--- src/rtl/usb_pkg.sv ---
// Shared constants and types for the full-speed USB line transmitter.
package usb_pkg;

  // Line states as {dp, dn}
  localparam logic [1:0] LINE_J   = 2'b10;
  localparam logic [1:0] LINE_K   = 2'b01;
  localparam logic [1:0] LINE_SE0 = 2'b00;

  localparam logic [3:0] PID_OUT   = 4'b0001;
  localparam logic [3:0] PID_IN    = 4'b1001;
  localparam logic [3:0] PID_SOF   = 4'b0101;
  localparam logic [3:0] PID_SETUP = 4'b1101;
  localparam logic [3:0] PID_DATA0 = 4'b0011;
  localparam logic [3:0] PID_DATA1 = 4'b1011;
  localparam logic [3:0] PID_ACK   = 4'b0010;
  localparam logic [3:0] PID_NAK   = 4'b1010;
  localparam logic [3:0] PID_STALL = 4'b1110;

  // Sent LSB first: seven 0s then a 1
  localparam logic [7:0] SYNC_PATTERN = 8'h80;

  typedef enum logic [2:0] {
    ST_IDLE    = 3'd0,
    ST_SYNC    = 3'd1,
    ST_DATA    = 3'd2,
    ST_STUFF   = 3'd3,
    ST_EOP_SE0 = 3'd4,
    ST_EOP_J   = 3'd5
  } tx_state_t;

endpackage

--- src/rtl/usb_fs_tx_line_if.sv ---
// Byte-stream handshake between a packet source and the USB line transmitter.
interface usb_fs_tx_line_if;
  logic [7:0] tx_data_i;
  logic       tx_valid_i;
  logic       tx_last_i;
  logic       tx_ready_o;

  modport master (output tx_data_i, output tx_valid_i, output tx_last_i, input tx_ready_o);
  modport slave  (input tx_data_i, input tx_valid_i, input tx_last_i, output tx_ready_o);
endinterface

--- src/rtl/usb_tx_nrzi_stuff.sv ---
// NRZI encoder with consecutive-ones tracking; line outputs change only on bit strobes.
module usb_tx_nrzi_stuff
  import usb_pkg::*;
(
  input  logic clk_i,
  input  logic rst_i,
  input  logic bit_strobe_i,
  input  logic bit_i,
  input  logic force_se0_i,
  output logic stuff_req_o,
  output logic dp_o,
  output logic dn_o
);

  logic       level_j;
  logic [2:0] ones;

  assign stuff_req_o = (ones == 3'd6);

  always_ff @(posedge clk_i) begin
    if (rst_i) begin
      level_j      <= 1'b1;
      ones         <= '0;
      {dp_o, dn_o} <= LINE_J;
    end else if (bit_strobe_i) begin
      if (force_se0_i) begin
        // EOP leaves the encoder parked on J, ready for the next SYNC
        level_j      <= 1'b1;
        ones         <= '0;
        {dp_o, dn_o} <= LINE_SE0;
      end else if (bit_i) begin
        if (ones != 3'd7) ones <= ones + 3'd1;
        {dp_o, dn_o} <= level_j ? LINE_J : LINE_K;
      end else begin
        level_j      <= !level_j;
        ones         <= '0;
        {dp_o, dn_o} <= level_j ? LINE_K : LINE_J;
      end
    end
  end

endmodule

--- src/rtl/usb_fs_tx_line.sv ---
// Full-speed USB line transmitter: SYNC, LSB-first bytes, bit stuffing, NRZI, EOP.
module usb_fs_tx_line
  import usb_pkg::*;
#(
  parameter int unsigned CLK_PER_BIT = 4
)
(
  input  logic            clk_i,
  input  logic            rst_i,
  usb_fs_tx_line_if.slave tx,
  output logic            dp_tx_o,
  output logic            dn_tx_o,
  output logic            tx_oe_o,
  output logic            busy_o,
  output logic            underrun_o
);

  localparam logic [3:0] CNT_MAX = 4'(CLK_PER_BIT - 1);

  tx_state_t  state, state_nxt;
  logic [3:0] cnt;
  logic [2:0] bit_cnt, bit_cnt_nxt;
  logic [7:0] shift_q, hold_q;
  logic       shift_last, hold_last, hold_full;
  logic       bit_end, pkt_start, pkt_end;
  logic       bit_strobe, bit_val, force_se0, stuff_req;
  logic       load_hold, shift_adv, underrun_nxt;

  assign bit_end       = (state != ST_IDLE) && (cnt == CNT_MAX);
  assign pkt_start     = (state == ST_IDLE) && hold_full;
  assign pkt_end       = (state == ST_EOP_J) && bit_end;
  assign busy_o        = (state != ST_IDLE);
  assign tx.tx_ready_o = !hold_full;

  // Decides, at each bit boundary, the next state and the bit that starts now
  always_comb begin
    state_nxt    = state;
    bit_cnt_nxt  = bit_cnt;
    bit_strobe   = 1'b0;
    bit_val      = 1'b0;
    force_se0    = 1'b0;
    load_hold    = 1'b0;
    shift_adv    = 1'b0;
    underrun_nxt = 1'b0;
    case (state)
      ST_IDLE: begin
        if (hold_full) begin
          state_nxt   = ST_SYNC;
          bit_cnt_nxt = '0;
          bit_strobe  = 1'b1;
          bit_val     = SYNC_PATTERN[0];
        end
      end
      ST_SYNC: begin
        if (bit_end) begin
          bit_strobe = 1'b1;
          if (bit_cnt == 3'd7) begin
            state_nxt   = ST_DATA;
            bit_cnt_nxt = '0;
            load_hold   = 1'b1;
            bit_val     = hold_q[0];
          end else begin
            bit_cnt_nxt = bit_cnt + 3'd1;
            bit_val     = SYNC_PATTERN[bit_cnt_nxt];
          end
        end
      end
      ST_DATA, ST_STUFF: begin
        if (bit_end) begin
          bit_strobe = 1'b1;
          // A stuff bit after the last data bit still completes before byte-end handling
          if (state == ST_DATA && stuff_req) begin
            state_nxt = ST_STUFF;
            bit_val   = 1'b0;
          end else if (bit_cnt != 3'd7) begin
            state_nxt   = ST_DATA;
            bit_cnt_nxt = bit_cnt + 3'd1;
            shift_adv   = 1'b1;
            bit_val     = shift_q[1];
          end else if (!shift_last && hold_full) begin
            state_nxt   = ST_DATA;
            bit_cnt_nxt = '0;
            load_hold   = 1'b1;
            bit_val     = hold_q[0];
          end else begin
            state_nxt    = ST_EOP_SE0;
            bit_cnt_nxt  = '0;
            force_se0    = 1'b1;
            underrun_nxt = !shift_last;
          end
        end
      end
      ST_EOP_SE0: begin
        if (bit_end) begin
          bit_strobe = 1'b1;
          if (bit_cnt == 3'd1) begin
            state_nxt = ST_EOP_J;
            bit_val   = 1'b1;
          end else begin
            bit_cnt_nxt = bit_cnt + 3'd1;
            force_se0   = 1'b1;
          end
        end
      end
      ST_EOP_J: begin
        if (bit_end) state_nxt = ST_IDLE;
      end
      default: state_nxt = ST_IDLE;
    endcase
  end

  always_ff @(posedge clk_i) begin
    if (rst_i) begin
      state      <= ST_IDLE;
      cnt        <= '0;
      bit_cnt    <= '0;
      shift_q    <= '0;
      shift_last <= 1'b0;
      hold_q     <= '0;
      hold_last  <= 1'b0;
      hold_full  <= 1'b0;
      tx_oe_o    <= 1'b0;
      underrun_o <= 1'b0;
    end else begin
      state      <= state_nxt;
      bit_cnt    <= bit_cnt_nxt;
      underrun_o <= underrun_nxt;

      if (state == ST_IDLE || bit_end) cnt <= '0;
      else                             cnt <= cnt + 4'd1;

      if (pkt_start)    tx_oe_o <= 1'b1;
      else if (pkt_end) tx_oe_o <= 1'b0;

      if (load_hold) begin
        shift_q    <= hold_q;
        shift_last <= hold_last;
      end else if (shift_adv) begin
        shift_q <= {1'b0, shift_q[7:1]};
      end

      if (load_hold) begin
        hold_full <= 1'b0;
      end else if (tx.tx_valid_i && !hold_full) begin
        hold_q    <= tx.tx_data_i;
        hold_last <= tx.tx_last_i;
        hold_full <= 1'b1;
      end
    end
  end

  usb_tx_nrzi_stuff u_nrzi (
    .clk_i       (clk_i),
    .rst_i       (rst_i),
    .bit_strobe_i(bit_strobe),
    .bit_i       (bit_val),
    .force_se0_i (force_se0),
    .stuff_req_o (stuff_req),
    .dp_o        (dp_tx_o),
    .dn_o        (dn_tx_o)
  );

endmodule

--- src/flat_wrapper.sv ---
// flat-port wrapper written by rule: the top's interface ports become plain ports
module usb_fs_tx_line_flat import usb_pkg::*;
#(
  parameter int unsigned CLK_PER_BIT = 4
)
  (clk_i, rst_i, dp_tx_o, dn_tx_o, tx_oe_o, busy_o, underrun_o, tx_tx_data_i, tx_tx_valid_i, tx_tx_last_i, tx_tx_ready_o);
  usb_fs_tx_line_if tx_i ();
  input  logic clk_i;
  input  logic rst_i;
  output logic dp_tx_o;
  output logic dn_tx_o;
  output logic tx_oe_o;
  output logic busy_o;
  output logic underrun_o;
  input wire logic [$bits(tx_i.tx_data_i)-1:0] tx_tx_data_i;
  input wire logic [$bits(tx_i.tx_valid_i)-1:0] tx_tx_valid_i;
  input wire logic [$bits(tx_i.tx_last_i)-1:0] tx_tx_last_i;
  output wire logic [$bits(tx_i.tx_ready_o)-1:0] tx_tx_ready_o;
  assign tx_i.tx_data_i = tx_tx_data_i;
  assign tx_i.tx_valid_i = tx_tx_valid_i;
  assign tx_i.tx_last_i = tx_tx_last_i;
  assign tx_tx_ready_o = tx_i.tx_ready_o;
  usb_fs_tx_line #(.CLK_PER_BIT(CLK_PER_BIT)) u_core (.clk_i(clk_i), .rst_i(rst_i), .tx(tx_i), .dp_tx_o(dp_tx_o), .dn_tx_o(dn_tx_o), .tx_oe_o(tx_oe_o), .busy_o(busy_o), .underrun_o(underrun_o));
endmodule
--- config.mk ---
export PLATFORM = asap7
export DESIGN_NAME = usb_fs_tx_line_flat
export DESIGN_NICKNAME = d
export VERILOG_FILES = /design/src/rtl/usb_pkg.sv /design/src/rtl/usb_fs_tx_line_if.sv /design/src/rtl/usb_tx_nrzi_stuff.sv /design/src/rtl/usb_fs_tx_line.sv /design/src/flat_wrapper.sv
export SDC_FILE = /design/constraint.sdc
export NUM_CORES = 1
export LEC_CHECK = 0
export BUFFER_PORTS_ARGS = -buffer_cell BUFx2_ASAP7_75t_R
export CAP_MARGIN = 20
export CORE_MARGIN = 1.5
export CORE_UTILIZATION = 60
export CORNER = BC
export CTS_CLUSTER_SIZE = 16
export DETAILED_ROUTE_END_ITERATION = 8
export PLACE_DENSITY = 0.87
export SLEW_MARGIN = 20
export SYNTH_ARGS = -nofsm -noshare
export SYNTH_HDL_FRONTEND = slang
export SYNTH_HIERARCHICAL = 1
export SYNTH_MINIMUM_KEEP_SIZE = 0
export SYNTH_SLANG_ARGS = --single-unit
--- constraint.sdc ---
# times in ps, capacitances in fF
create_clock -name clk_i -period 450 [get_ports clk_i]
set_clock_uncertainty 15 [all_clocks]
set_input_delay 0 -clock clk_i [delete_from_list [all_inputs] [get_ports clk_i]]
set_output_delay 0 -clock clk_i [all_outputs]
set_load 1 [all_outputs]
==> results.md, run 1 <==
Drt:
- The routed length on M2 is 202 um.
- The number of DRC violations after detailed routing is 0.
- The routed length on M3 is 265 um.
- The first routing iteration left 54 violations.
- The routed length per placed instance is 1.67 um.
- The number of iterations in the first detailed-routing pass is 4.
- Summing over every cut layer, the via total after detailed routing is 2,233.
- After detailed routing, the number of vias per cell comes to 6.77.
- Wires add up to 550 um.
- The remaining antenna violation count after routing is 0.
- In the detailed route, the total length drawn on M4 is 71 um.

Timing:
- The transition time of the tightest slew-check pin is 112 ps.
- Setup violations remaining at the end of the flow were counted as 0.
- Setup repair after global routing left no endpoint under its margin.
- The final hold violation count is 0.
- The number of max-slew violations in the final report is 0.
- The setup TNS is 0 ps.
- Of the available clock period, the critical path in the final layout requires 0.690.
- The worst pin sits at a relative slew slack of 0.650.
- The worst-case setup margin in the final layout is 139 ps.
- The final critical-path required period is 311 ps.
- The fmax is 3.22 GHz.

Critical path:
- Counting stages on the worst path, the most repeated cell is OA211x2_ASAP7_75t_R.
- The slowest cell on the critical path is OR3x1_ASAP7_75t_R.
- The worst setup path is of the flip-flop to flip-flop kind.
- The startpoint of the worst setup timing path is u_core/cnt[0].
- STA classifies the critical path startpoint as a flip-flop.
- Of all nets on the critical path, the largest fanout is 18.
- In this run the critical register-to-register path is launched from u_core/cnt[0].
- STA classifies the critical path endpoint as a flip-flop.
- The required time at the endpoint of the critical path is 468 ps.
- The maximum single-stage delay on the critical path is 64 ps.
- Data arrives at the worst endpoint at 328 ps.
- Walking the worst path, the cells encountered are NOR2x1, AND3x1, OA211x2, OR3x1, NAND2x1, OA211x2, BUFx2.

Pwr:
- The worst-case vdd ir drop is 2.81 mV.
- Power spread over the standard cell area amounts to 12,700 nW/um^2.
- Of the total power, combinational logic draws 0.363.
- The sequential cell fraction of total power is 0.394.
- The static leakage power is 21.0 nW.
- For this design the total switching power over the nets is 0.147 mW.
- Internal power comes to 0.284 mW.
- The share of total power dissipated in the clock network is 0.242.
- The switching part of the total is 0.341.
- Summing internal, switching and leakage power gives 0.432 mW.

Floorplan:
- The die footprint is 97.1 um^2.
- Pin placement for this block handled 18 I/O pins.
- For this configuration, the core starts out at a cell density of 0.639.
- The number of core rows is 24.
- The core region area is 44.1 um^2.
- From bottom edge to top edge, the die measures 9.85 um.
- The horizontal die dimension is 9.85 um.

CTS:
- The deepest level of the CTS H-tree is 2.
- Gates resized during post-CTS repair numbered 0.
- Clock tree synthesis inserted a total of 5 buffers.
- The number of sinks on the clock net is 36.
- CTS placed an instance of BUFx2_ASAP7_75t_R at the clock tree root.
- No sink is reached through more buffers than the 2 on the longest clock path.
- The TritonCTS clock tree is built.
- The insertion delay to the later sink of the worst-skew pair is 40 ps.
- The clock edge transition at the registers on the reported setup and hold paths is 26 ps.

Place:
- At the end of routability-driven placement, the weighted congestion stood at 0.497.
- Once placement finished, the instance area stood at 29.7 um^2.
- The wire-length estimate of the detail-placed layout is 352 um.
- The number of placed cells counting well taps is 279.
- Prior to clock tree synthesis, the placed netlist has a worst setup slack of 158 ps.
- During placement, the flow inserted port buffers numbering 17.

Flow run:
- The tool flagged a number of max-cap violations equal to 0.

GRT:
- The number of global-route vias before repair is 2,099.
- For this run the aggregate overflow at the end of global routing stands at 0.
- The first global-routing pass estimated 923 um of wire.
- The pin count of the biggest net entering global routing is 19.
- The total routing usage reported by global routing is 0.0716.

Cells and area:
- The number of antenna diodes in the final layout is 0.
- After the last flow step, the layout net total stands at 293.
- In the final layout, the share of cells above drive strength 1 is 0.415.
- The area growth from synthesis to layout is 20.5%.
- Summing all non-filler instances in the final layout gives an area of 34.0 um^2.
- The number of standard cells in the layout, taps in and fillers out is 330.

Synth:
- Synthesis instantiated 31 different standard cells from the library.
- The cell area after technology mapping is 28.2 um^2.
- The proportion of synthesized chip area in sequential cells is 0.372.
- The count of warnings emitted by yosys is 34.
- After synthesis the netlist holds a flip-flop and latch count of 36.
- Summed over all instances, the cell type with the most area after synthesis is DFFHQNx1_ASAP7_75t_R.
- The mean post-synth cell area is 0.126 um^2.
- The area share of the largest cell type after synthesis is 0.372.
- Synthesis produced a netlist with a net count of 235.
- The count of mapped cells out of synthesis is 223.
- By area the synthesized netlist is led by DFFHQNx1_ASAP7_75t_R (37%), NAND2x1_ASAP7_75t_R (9.6%), OA211x2_ASAP7_75t_R (7.0%).

Worst hold path:
- The startpoint of the tightest hold check path is rst_i.
- The path class of the tightest hold or removal check is primary input to flip-flop.

Outcome:
- The flow ran to the end, and the final reports show no timing, DRC or antenna violations.
what timing repair did:
item	in CTS	in global routing
hold endpoints to repair	25	0
hold buffers	43	0
setup buffers	0	0
stage by stage:
stage,hold slack [ps],utilization
final,2.21,0.771
after global routing,1.98,0.771
after CTS,0.397,0.771
after detailed placement,7.56,0.674
after global placement,7.42,0.674
after floorplan,-10.5,-
worst max-delay path: cells and delay by family (launching register included):
family	cells	cell delay (ps)
compound gates	2	81
simple gates	4	137
buf+inv	1	14
flops	1	52
kinds of logic after synthesis:
kind of cell / count (synthesis) / share of synthesized area
AOI/OAI and AO/OA: 54 / 0.217
and+or+nand+nor: 92 / 0.308
xor gates and xnor gates: 3 / 0.0171
DFF: 36 / 0.372
buffers and inverters: 38 / 0.0854
routing by layer:
metal	vias up	part of all wire	track usage
M1	889	-	-
M2	1170	0.37	0.165
M3	157	0.48	0.136
M4	17	0.13	0.0269
M5	0	0.020	0.0197
M6	0	0	0
M7	-	0	0
registers in the layout (all words and copies together) (netlist names):
register and cells:
u_core/bit_cnt 3, u_core/cnt 4, u_core/hold_full 1, u_core/hold_last 1
u_core/hold_q 8, u_core/shift_last 1, u_core/shift_q 7, u_core/state 3
u_core/tx_oe_o 1, u_core/u_nrzi/dn_o 1, u_core/u_nrzi/dp_o 1, u_core/u_nrzi/level_j 1
u_core/u_nrzi/ones 3, u_core/underrun_o 1
power groups by stage:
stage	Clock (mW)	Sequential [mW]	Combinational (mW)
after floorplan	0	0.165	0.140
after global placement	0	0.174	0.143
after detailed placement	0	0.175	0.144
after CTS	0.105	0.170	0.155
after global routing	0.108	0.171	0.163
final	0.105	0.170	0.157
synth_stat cells, drive strengths merged:
library cell and count:
AND2 13, AOI21 5, NOR3 1, OAI22 1
OR2 4, XOR2 2, BUF 9, OA211 17
OA21 5, OAI21 3, AND3 11, AND5 3
DFFHQN 36, OA22 2, NAND2 32, OR3 7
AO32 12, INV 29, AO21 8, AND4 4
XNOR2 1, OR4 4, NOR2 13, AO221 1
layout make-up:
type                       instances  area [um^2]
sequential                        36         10.5
inverter                          29         1.31
timing repair buffer              60         4.37
clock buffer                       7         1.04
multi-input combinational        149         15.3
fill                             185         10.1
clock inverter                     1       0.0729
tap                               48         1.40
worst paths after layout:
path	end	slack, ps	cells after the start
worst max-delay path	u_core/hold_q[5]	139	7
worst min-delay path	u_core/u_nrzi/ones[1]	2	5
worst max register to register	u_core/hold_q[5]	139	7
worst min register to register	u_core/u_nrzi/dn_o	31	2
cell usage in the layout (no fill, tap or decap):
cell type             count
OA22x2_ASAP7_75t_R        2
AO32x1_ASAP7_75t_R       12
AND4x1_ASAP7_75t_R        4
INVx2_ASAP7_75t_R         1
OAI21x1_ASAP7_75t_R       3
AND5x1_ASAP7_75t_R        2
OR4x1_ASAP7_75t_R         4
BUFx2_ASAP7_75t_R        65
OR2x2_ASAP7_75t_R         4
AND2x2_ASAP7_75t_R       13
XNOR2x2_ASAP7_75t_R       1
DFFHQNx1_ASAP7_75t_R     36
AO221x1_ASAP7_75t_R       1
INVx3_ASAP7_75t_R         2
AND3x1_ASAP7_75t_R       11
BUFx24_ASAP7_75t_R        1
OA211x2_ASAP7_75t_R      17
XOR2x2_ASAP7_75t_R        2
AND5x2_ASAP7_75t_R        1
AOI21x1_ASAP7_75t_R       5
OR3x1_ASAP7_75t_R         7
BUFx12_ASAP7_75t_R        1
OAI22x1_ASAP7_75t_R       1
NOR2x1_ASAP7_75t_R       13
OA21x2_ASAP7_75t_R        5
NAND2x2_ASAP7_75t_R       1
AO21x1_ASAP7_75t_R        8
NAND2x1_ASAP7_75t_R      31
NOR3x2_ASAP7_75t_R        1
INVx1_ASAP7_75t_R        27
(Power assumes the default switching activity.)
==> run 2, diff against run 1 <==
CORE_UTILIZATION = 59   (was 60)
PLACE_DENSITY = 0.86   (was 0.87)
clock period = 320 ps   (was 450 ps; I/O delays follow)
==> results.md, run 2 (synthesized netlist as in run 1, its figures left out) <==
Worst hold path:
- The worst hold path stage count is 5 (unchanged).
- The path class of the tightest hold or removal check is primary input to flip-flop.

Place:
- The routability congestion estimate from global placement is 0.512 (+3.0%).
- The post-placement setup slack is 40.3 ps (-118 ps).
- The count of port buffers added during placement is 17 (unchanged).
- The number of placed cells counting well taps is 282 (+1.1%).
- The HPWL reported at the end of detailed placement is 346 um (-1.6%).

Timing:
- The max-slew headroom at the worst pin is 0.653 (+0.00292).
- The final cycle utilization of the critical path is 0.934 (+0.244).
- The transition time of the tightest slew-check pin is 111 ps (-0.935 ps).
- The final hold violation count came to 0 (unchanged).
- The setup TNS is 0 ps (unchanged).
- The final critical-path required period was 299 ps (-11.5 ps).
- The number of max-slew violations in the final report was 0 (unchanged).
- Setup repair after global routing left no endpoint under its margin.
- The final setup violation count is 0 (unchanged).
- The fmax was 3.34 GHz (+3.9%).
- The worst-case setup margin in the final layout is 21.0 ps (-118 ps).

Flow run:
- The max-capacitance violation count came to 0 (unchanged).

GRT:
- The fraction of M2 tracks used by global routing is 0.161 (-0.00407).
- The residual overflow from global routing is 0 (unchanged).
- The M3 track utilization from global routing is 0.138 (+0.00202).
- The M4 usage in global routing came to 0.0218 (-0.00511).
- The wire length of the first global-routing pass is 914 um (-0.98%).
- The number of global-route vias before repair is 2,003 (-4.6%).
- The pin count of the biggest net entering global routing is 19 (unchanged).
- The total routing usage reported by global routing was 0.0709 (-0.000684).
- M2 is the most crowded layer.

Cells and area:
- In the final layout, the registers with the most flip-flops are u_core/hold_q: 8 flops, u_core/shift_q: 7 flops, u_core/cnt: 4 flops.
- The most frequent standard cell in the layout excluding fill and tap cells is BUFx2_ASAP7_75t_R.
- The flip-flop count of the largest register, all copies and words added is 8 (unchanged).
- The library cells used most frequently in the layout, excluding fill and tap cells, are BUFx2_ASAP7_75t_R (66), DFFHQNx1_ASAP7_75t_R (36), NAND2x1_ASAP7_75t_R (31).
- The share of post-route cells with drive strength above 1 is 0.419 (+0.00412).
- The post-layout net count is 295 (+0.68%).
- The area growth from synthesis to layout is 19.8%.
- The count of antenna diodes in the layout is 0 (unchanged).
- Ranked by flip-flop count, first place goes to u_core/hold_q.
- The number of standard cells in the layout, taps in and fillers out is 334 (+1.2%).

Drt:
- The total length of routed M4 wires was 51 um (-28%).
- The remaining antenna violation count after routing is 0 (unchanged).
- The via density per instance came to 6.72 (-0.62%).
- The total number of vias is 2,246 (+0.58%).
- The routed length on M3 was 270 um (+1.9%).
- The routed length per placed instance is 1.65 um (-1.0%).
- The number of DRC violations after detailed routing was 0 (unchanged).
- The number of iterations in the first detailed-routing pass is 2 (-2).
- The starting DRC count in detailed routing is 36 (-33%).
- The total detailed-routing wirelength is 551 um (+0.18%).
- The routed length on M2 is 214 um (+5.9%).

Floorplan:
- The height of the die came to 9.91 um (+0.59%).
- The core region area is 46.3 um^2 (+5.0%).
- The effective utilization at floorplan is 0.609 (-0.0304).
- The die footprint was 98.2 um^2 (+1.2%).
- The number of core rows is 25 (+4.2%).
- The number of top-level pins is 18 (unchanged).
- The horizontal die dimension was 9.91 um (+0.59%).

Critical path:
- The required time at the endpoint of the critical path is 337 ps (-131 ps).
- The worst setup path is of the flip-flop to flip-flop kind.
- The worst setup path is captured at a flip-flop.
- The category of the worst setup path launch point is a flip-flop.
- The largest fanout on the critical path was 18 (unchanged).
- The data arrival time of the critical path was 316 ps (-12 ps).
- The cell depth of the worst flop-to-flop path is 9 (+2).

Pwr:
- The worst-case vdd ir drop is 3.59 mV (+28%).
- The total power per unit cell area is 16,500 nW/um^2 (+30%).
- The static leakage power came to 20.6 nW (-1.7%).
- The overall power is 0.557 mW (+29%).

CTS:
- The TritonCTS clock tree is built.
- The clock edge transition at the registers on the reported setup and hold paths is 27 ps (about the same).
- Clock tree synthesis selected as its root buffer the cell BUFx2_ASAP7_75t_R.
- The number of sinks on the clock net is 36 (unchanged).
- The total clock buffers created by CTS is 5 (unchanged).
- The insertion delay to the later sink of the worst-skew pair is 39 ps (about the same).
- The deepest level of the CTS H-tree is 2 (unchanged).
- The maximum root-to-sink buffer count is 2 (unchanged).

Outcome:
- The run finished with clean final reports.
-- run 2: cell types whose count changed in the layout (fill, tap and decap cells not counted), sizes merged --
cell  before  now
BUF       67   69
-- run 2: critical path, cell delays in order, from the launching register on --
cell                  delay (ps)
DFFHQNx1_ASAP7_75t_R          51
NOR2x1_ASAP7_75t_R            13
AND2x2_ASAP7_75t_R            21
NAND2x1_ASAP7_75t_R           12
AND3x1_ASAP7_75t_R            18
OA211x2_ASAP7_75t_R           37
OR3x1_ASAP7_75t_R             63
NAND2x1_ASAP7_75t_R           20
OA211x2_ASAP7_75t_R           22
BUFx2_ASAP7_75t_R             13
-- run 2: worst paths after layout --
check | slack [ps] | startpoint | to
worst max-delay path | 21 | u_core/u_nrzi/ones[1] | u_core/hold_q[0]
worst max register to register | 21 | u_core/u_nrzi/ones[1] | u_core/hold_q[0]
worst min register to register | 30 | u_core/u_nrzi/dn_o | u_core/u_nrzi/dn_o
worst min-delay path | 3 | tx_tx_valid_i | u_core/hold_full
-- run 2: layout make-up --
class                      count  area, um^2
fill                         236        12.5
multi-input combinational    149        15.3
clock inverter                 1      0.0729
timing repair buffer          62        4.53
clock buffer                   7       0.598
sequential                    36        10.5
inverter                      29        1.31
tap                           50        1.46
-- run 2: layer usage --
layer | vias up | share of wire
M2 | 1211 | 0.39
M5 | 0 | 0.027
M6 | 0 | 0
M7 | - | 0
M3 | 129 | 0.49
M4 | 13 | 0.093
M1 | 893 | -
-- run 2: repair_timing --
item                                   4_1_cts  5_1_grt
hold buffers                                44        0
resized for setup                            0        0
endpoints found under the hold margin       25        0
setup buffers                                0        0
-- run 2: metrics by stage --
stage / util / area (um^2) / hold slack [ps]
2_1_floorplan: - / 28.2 / -10.5
3_3_place_gp: 0.645 / 29.9 / 7.44
3_5_place_dp: 0.645 / 29.9 / 7.55
4_1_cts: 0.729 / 33.8 / 0.871
5_1_grt: 0.729 / 33.8 / 1.29
6_report: 0.729 / 33.8 / 2.88
-- run 2: power breakdown --
group	switching [mW]	leakage [nW]	total (mW)	internal [mW]
clock	0.0589	0.440	0.0967	0.0378
combinational	0.109	14.3	0.221	0.111
sequential	0.0362	5.82	0.240	0.203
total	0.204	20.6	0.557	0.352
==> run 3, diff against run 2 <==
PLACE_DENSITY = 0.91   (was 0.86)
==> results.md, run 3 (synthesized netlist as in run 1, its figures left out) <==
Outcome:
- The run finished with clean final reports.

Cells and area:
- The number of standard cells in the layout, taps in and fillers out was 335 (+0.30%).
- The top register by number of flip-flops is u_core/hold_q.
- The number of fillers in the final layout came to 215 (-8.9%).
- The post-layout net count was 296 (+0.34%).
- The final core area utilization was 0.738 (+0.00882).
- The flip-flop count of the largest register, all copies and words added is 8 (unchanged).
- The post-synthesis to final-layout area growth is 21.2%.
- The share of post-route cells with drive strength above 1 came to 0.421 (+0.00204).
- The largest registers in the layout are u_core/hold_q: 8 flops, u_core/shift_q: 7 flops, u_core/cnt: 4 flops.
- The library cells used most frequently in the layout, excluding fill and tap cells, are BUFx2_ASAP7_75t_R (67), DFFHQNx1_ASAP7_75t_R (36), NAND2x1_ASAP7_75t_R (31).
- The most frequent standard cell in the layout excluding fill and tap cells is BUFx2_ASAP7_75t_R.
- The final cell area excluding filler cells is 34.2 um^2 (+1.2%).
- The count of antenna diodes in the layout was 0 (unchanged).

Critical path:
- The type of the setup path with the least slack is flip-flop to flip-flop.
- The endpoint of the worst-slack reg-to-reg timing path is u_core/hold_q[6].
- In this run the critical register-to-register path is launched from u_core/state[1].
- The critical path ends at u_core/hold_q[6].
- The largest fanout on the critical path came to 18 (unchanged).
- The startpoint of the worst setup timing path is u_core/state[1].
- The maximum single-stage delay on the critical path came to 71 ps (+8 ps).
- Traced cell by cell, the critical path runs through INVx2, NAND2x1, OA211x2, OR3x1, NAND2x1, OA211x2, BUFx2.
- The element type at the critical path end is a flip-flop.
- The buffers plus inverters on the worst setup path is 2 (+1).
- The cell depth of the worst flop-to-flop path came to 7 (-2).
- The data arrival time of the critical path is 314 ps (-2 ps).
- On the critical path, the stage with the largest delay is an instance of DFFHQNx1_ASAP7_75t_R.
- The kind of cell adding the most delay to the critical path is simple AND/OR/NAND/NOR gates.
- The logic depth of the worst path, buffers included is 7 (-2).
- The required time at the endpoint of the critical path is 338 ps (about the same).
- The setup slack on the worst flop-to-flop path is 23 ps (+2 ps).
- The category of the worst setup path launch point is a flip-flop.

Flow run:
- The max-capacitance violation count is 0 (unchanged).

GRT:
- The residual overflow from global routing was 0 (unchanged).
- The number of global-route vias before repair is 2,053 (+2.5%).
- The wire length of the first global-routing pass is 917 um (+0.33%).
- The total routing usage reported by global routing is 0.0707 (-0.000134).
- The pin count of the biggest net entering global routing is 19 (unchanged).

Drt:
- The via density per instance is 6.74 (+0.28%).
- The number of DRC violations after detailed routing is 0 (unchanged).
- The total number of vias is 2,259 (+0.58%).
- The routed length per placed instance is 1.64 um (-0.48%).
- The remaining antenna violation count after routing is 0 (unchanged).
- The total detailed-routing wirelength was 550 um (-0.18%).
- The starting DRC count in detailed routing came to 55 (+53%).
- The number of iterations in the first detailed-routing pass is 2 (unchanged).

Place:
- The cell area after placement came to 30.0 um^2 (+0.29%).
- The HPWL reported at the end of detailed placement was 360 um (+4.0%).
- The post-placement setup slack came to 41.4 ps (+1.05 ps).
- The routability congestion estimate from global placement came to 0.503 (-1.6%).
- The count of port buffers added during placement is 17 (unchanged).
- The number of placed cells counting well taps is 283 (+0.35%).

Timing:
- The final hold slack came to 2.04 ps (-0.837 ps).
- The transition time of the tightest slew-check pin is 107 ps (-3.73 ps).
- Setup repair after global routing left no endpoint under its margin.
- The setup TNS is 0 ps (unchanged).
- The fmax is 3.37 GHz (+0.81%).
- The worst-case setup margin in the final layout is 23.4 ps (+2.39 ps).
- The final setup violation count is 0 (unchanged).
- The final cycle utilization of the critical path is 0.927 (-0.00748).
- The max-slew headroom at the worst pin was 0.664 (+0.0116).
- The number of max-slew violations in the final report is 0 (unchanged).
- The final critical-path required period was 297 ps (-2.39 ps).
- The final hold violation count came to 0 (unchanged).

CTS:
- The tree is rooted in a BUFx2_ASAP7_75t_R.
- The number of post-CTS setup repair buffers was 0 (unchanged).
- The maximum root-to-sink buffer count was 2 (unchanged).
- The number of sinks on the clock net is 36 (unchanged).
- The TritonCTS clock tree is built.
- The deepest level of the CTS H-tree is 2 (unchanged).
- The insertion delay to the later sink of the worst-skew pair was 39 ps (about the same).
- The total clock buffers created by CTS is 5 (unchanged).
- The clock edge transition at the registers on the reported setup and hold paths is 26 ps (about the same).

Worst hold path:
- The tightest min-delay check is of the primary input to flip-flop type.

Floorplan:
- The core region area is 46.3 um^2 (unchanged).
- The effective utilization at floorplan came to 0.609 (unchanged).
- The number of top-level pins is 18 (unchanged).
- The horizontal die dimension was 9.91 um (unchanged).
- The height of the die came to 9.91 um (unchanged).
- The die footprint is 98.2 um^2 (unchanged).
- The number of core rows is 25 (unchanged).

Pwr:
- The static leakage power is 21.1 nW (+2.3%).
- The total power per unit cell area is 17,400 nW/um^2 (+5.7%).
- The overall power is 0.595 mW (+6.9%).
- The worst-case vdd ir drop came to 3.39 mV (-5.3%).
-- run 3: changes by cell type in the layout (fill, tap and decap cells not counted) --
cell	change
BUFx2_ASAP7_75t_R	+1
BUFx24_ASAP7_75t_R	+1
BUFx3_ASAP7_75t_R	+1
BUFx4f_ASAP7_75t_R	-1
INVx3_ASAP7_75t_R	-1
-- run 3: cell type report --
class,count,area [um^2],share of cell area
clock buffer,8,0.991,0.0290
inverter,29,1.31,0.0384
multi-input combinational,149,15.3,0.447
sequential,36,10.5,0.307
tap,50,1.46,0.0427
timing repair buffer,63,4.62,0.135
-- run 3: timing repair --
| action | 4_1_cts | 5_1_grt |
|---|---|---|
| resized for setup | 0 | 0 |
| endpoints found under the hold margin | 25 | 0 |
| hold buffers | 44 | 0 |
-- run 3: tightest hold or removal path, cell delays in order --
cell	delay, ps
BUFx2_ASAP7_75t_R	10
BUFx2_ASAP7_75t_R	13
BUFx2_ASAP7_75t_R	12
OA211x2_ASAP7_75t_R	21
BUFx2_ASAP7_75t_R	13
-- run 3: where the power goes --
group | switching [mW] | internal [mW] | total, mW
Clock | 0.0600 | 0.0739 | 0.134
Combinational | 0.112 | 0.113 | 0.225
Sequential | 0.0336 | 0.203 | 0.237
Total | 0.206 | 0.390 | 0.595
-- run 3: layer usage --
layer	wire (um)	part of all wire	track usage
M5	12	0.022	0.0238
M7	0	0	0
M6	0	0	0
M2	207	0.38	0.159
M3	273	0.50	0.138
M4	57	0.10	0.0230
-- run 3: how the worst min path moves through the flow --
stage / slack (ps) / from / cells past startpoint / to
final: 2 / tx_tx_valid_i / 5 / u_core/hold_full
after global routing: 0.9 / tx_tx_valid_i / 5 / u_core/hold_full
after CTS: 0.9 / tx_tx_valid_i / 5 / u_core/hold_full
after detailed placement: 8 / tx_tx_data_i[7] / 2 / u_core/hold_q[7]
after global placement: 7 / tx_tx_data_i[5] / 2 / u_core/hold_q[5]
after floorplan: -11 / rst_i / 1 / u_core/u_nrzi/dp_o
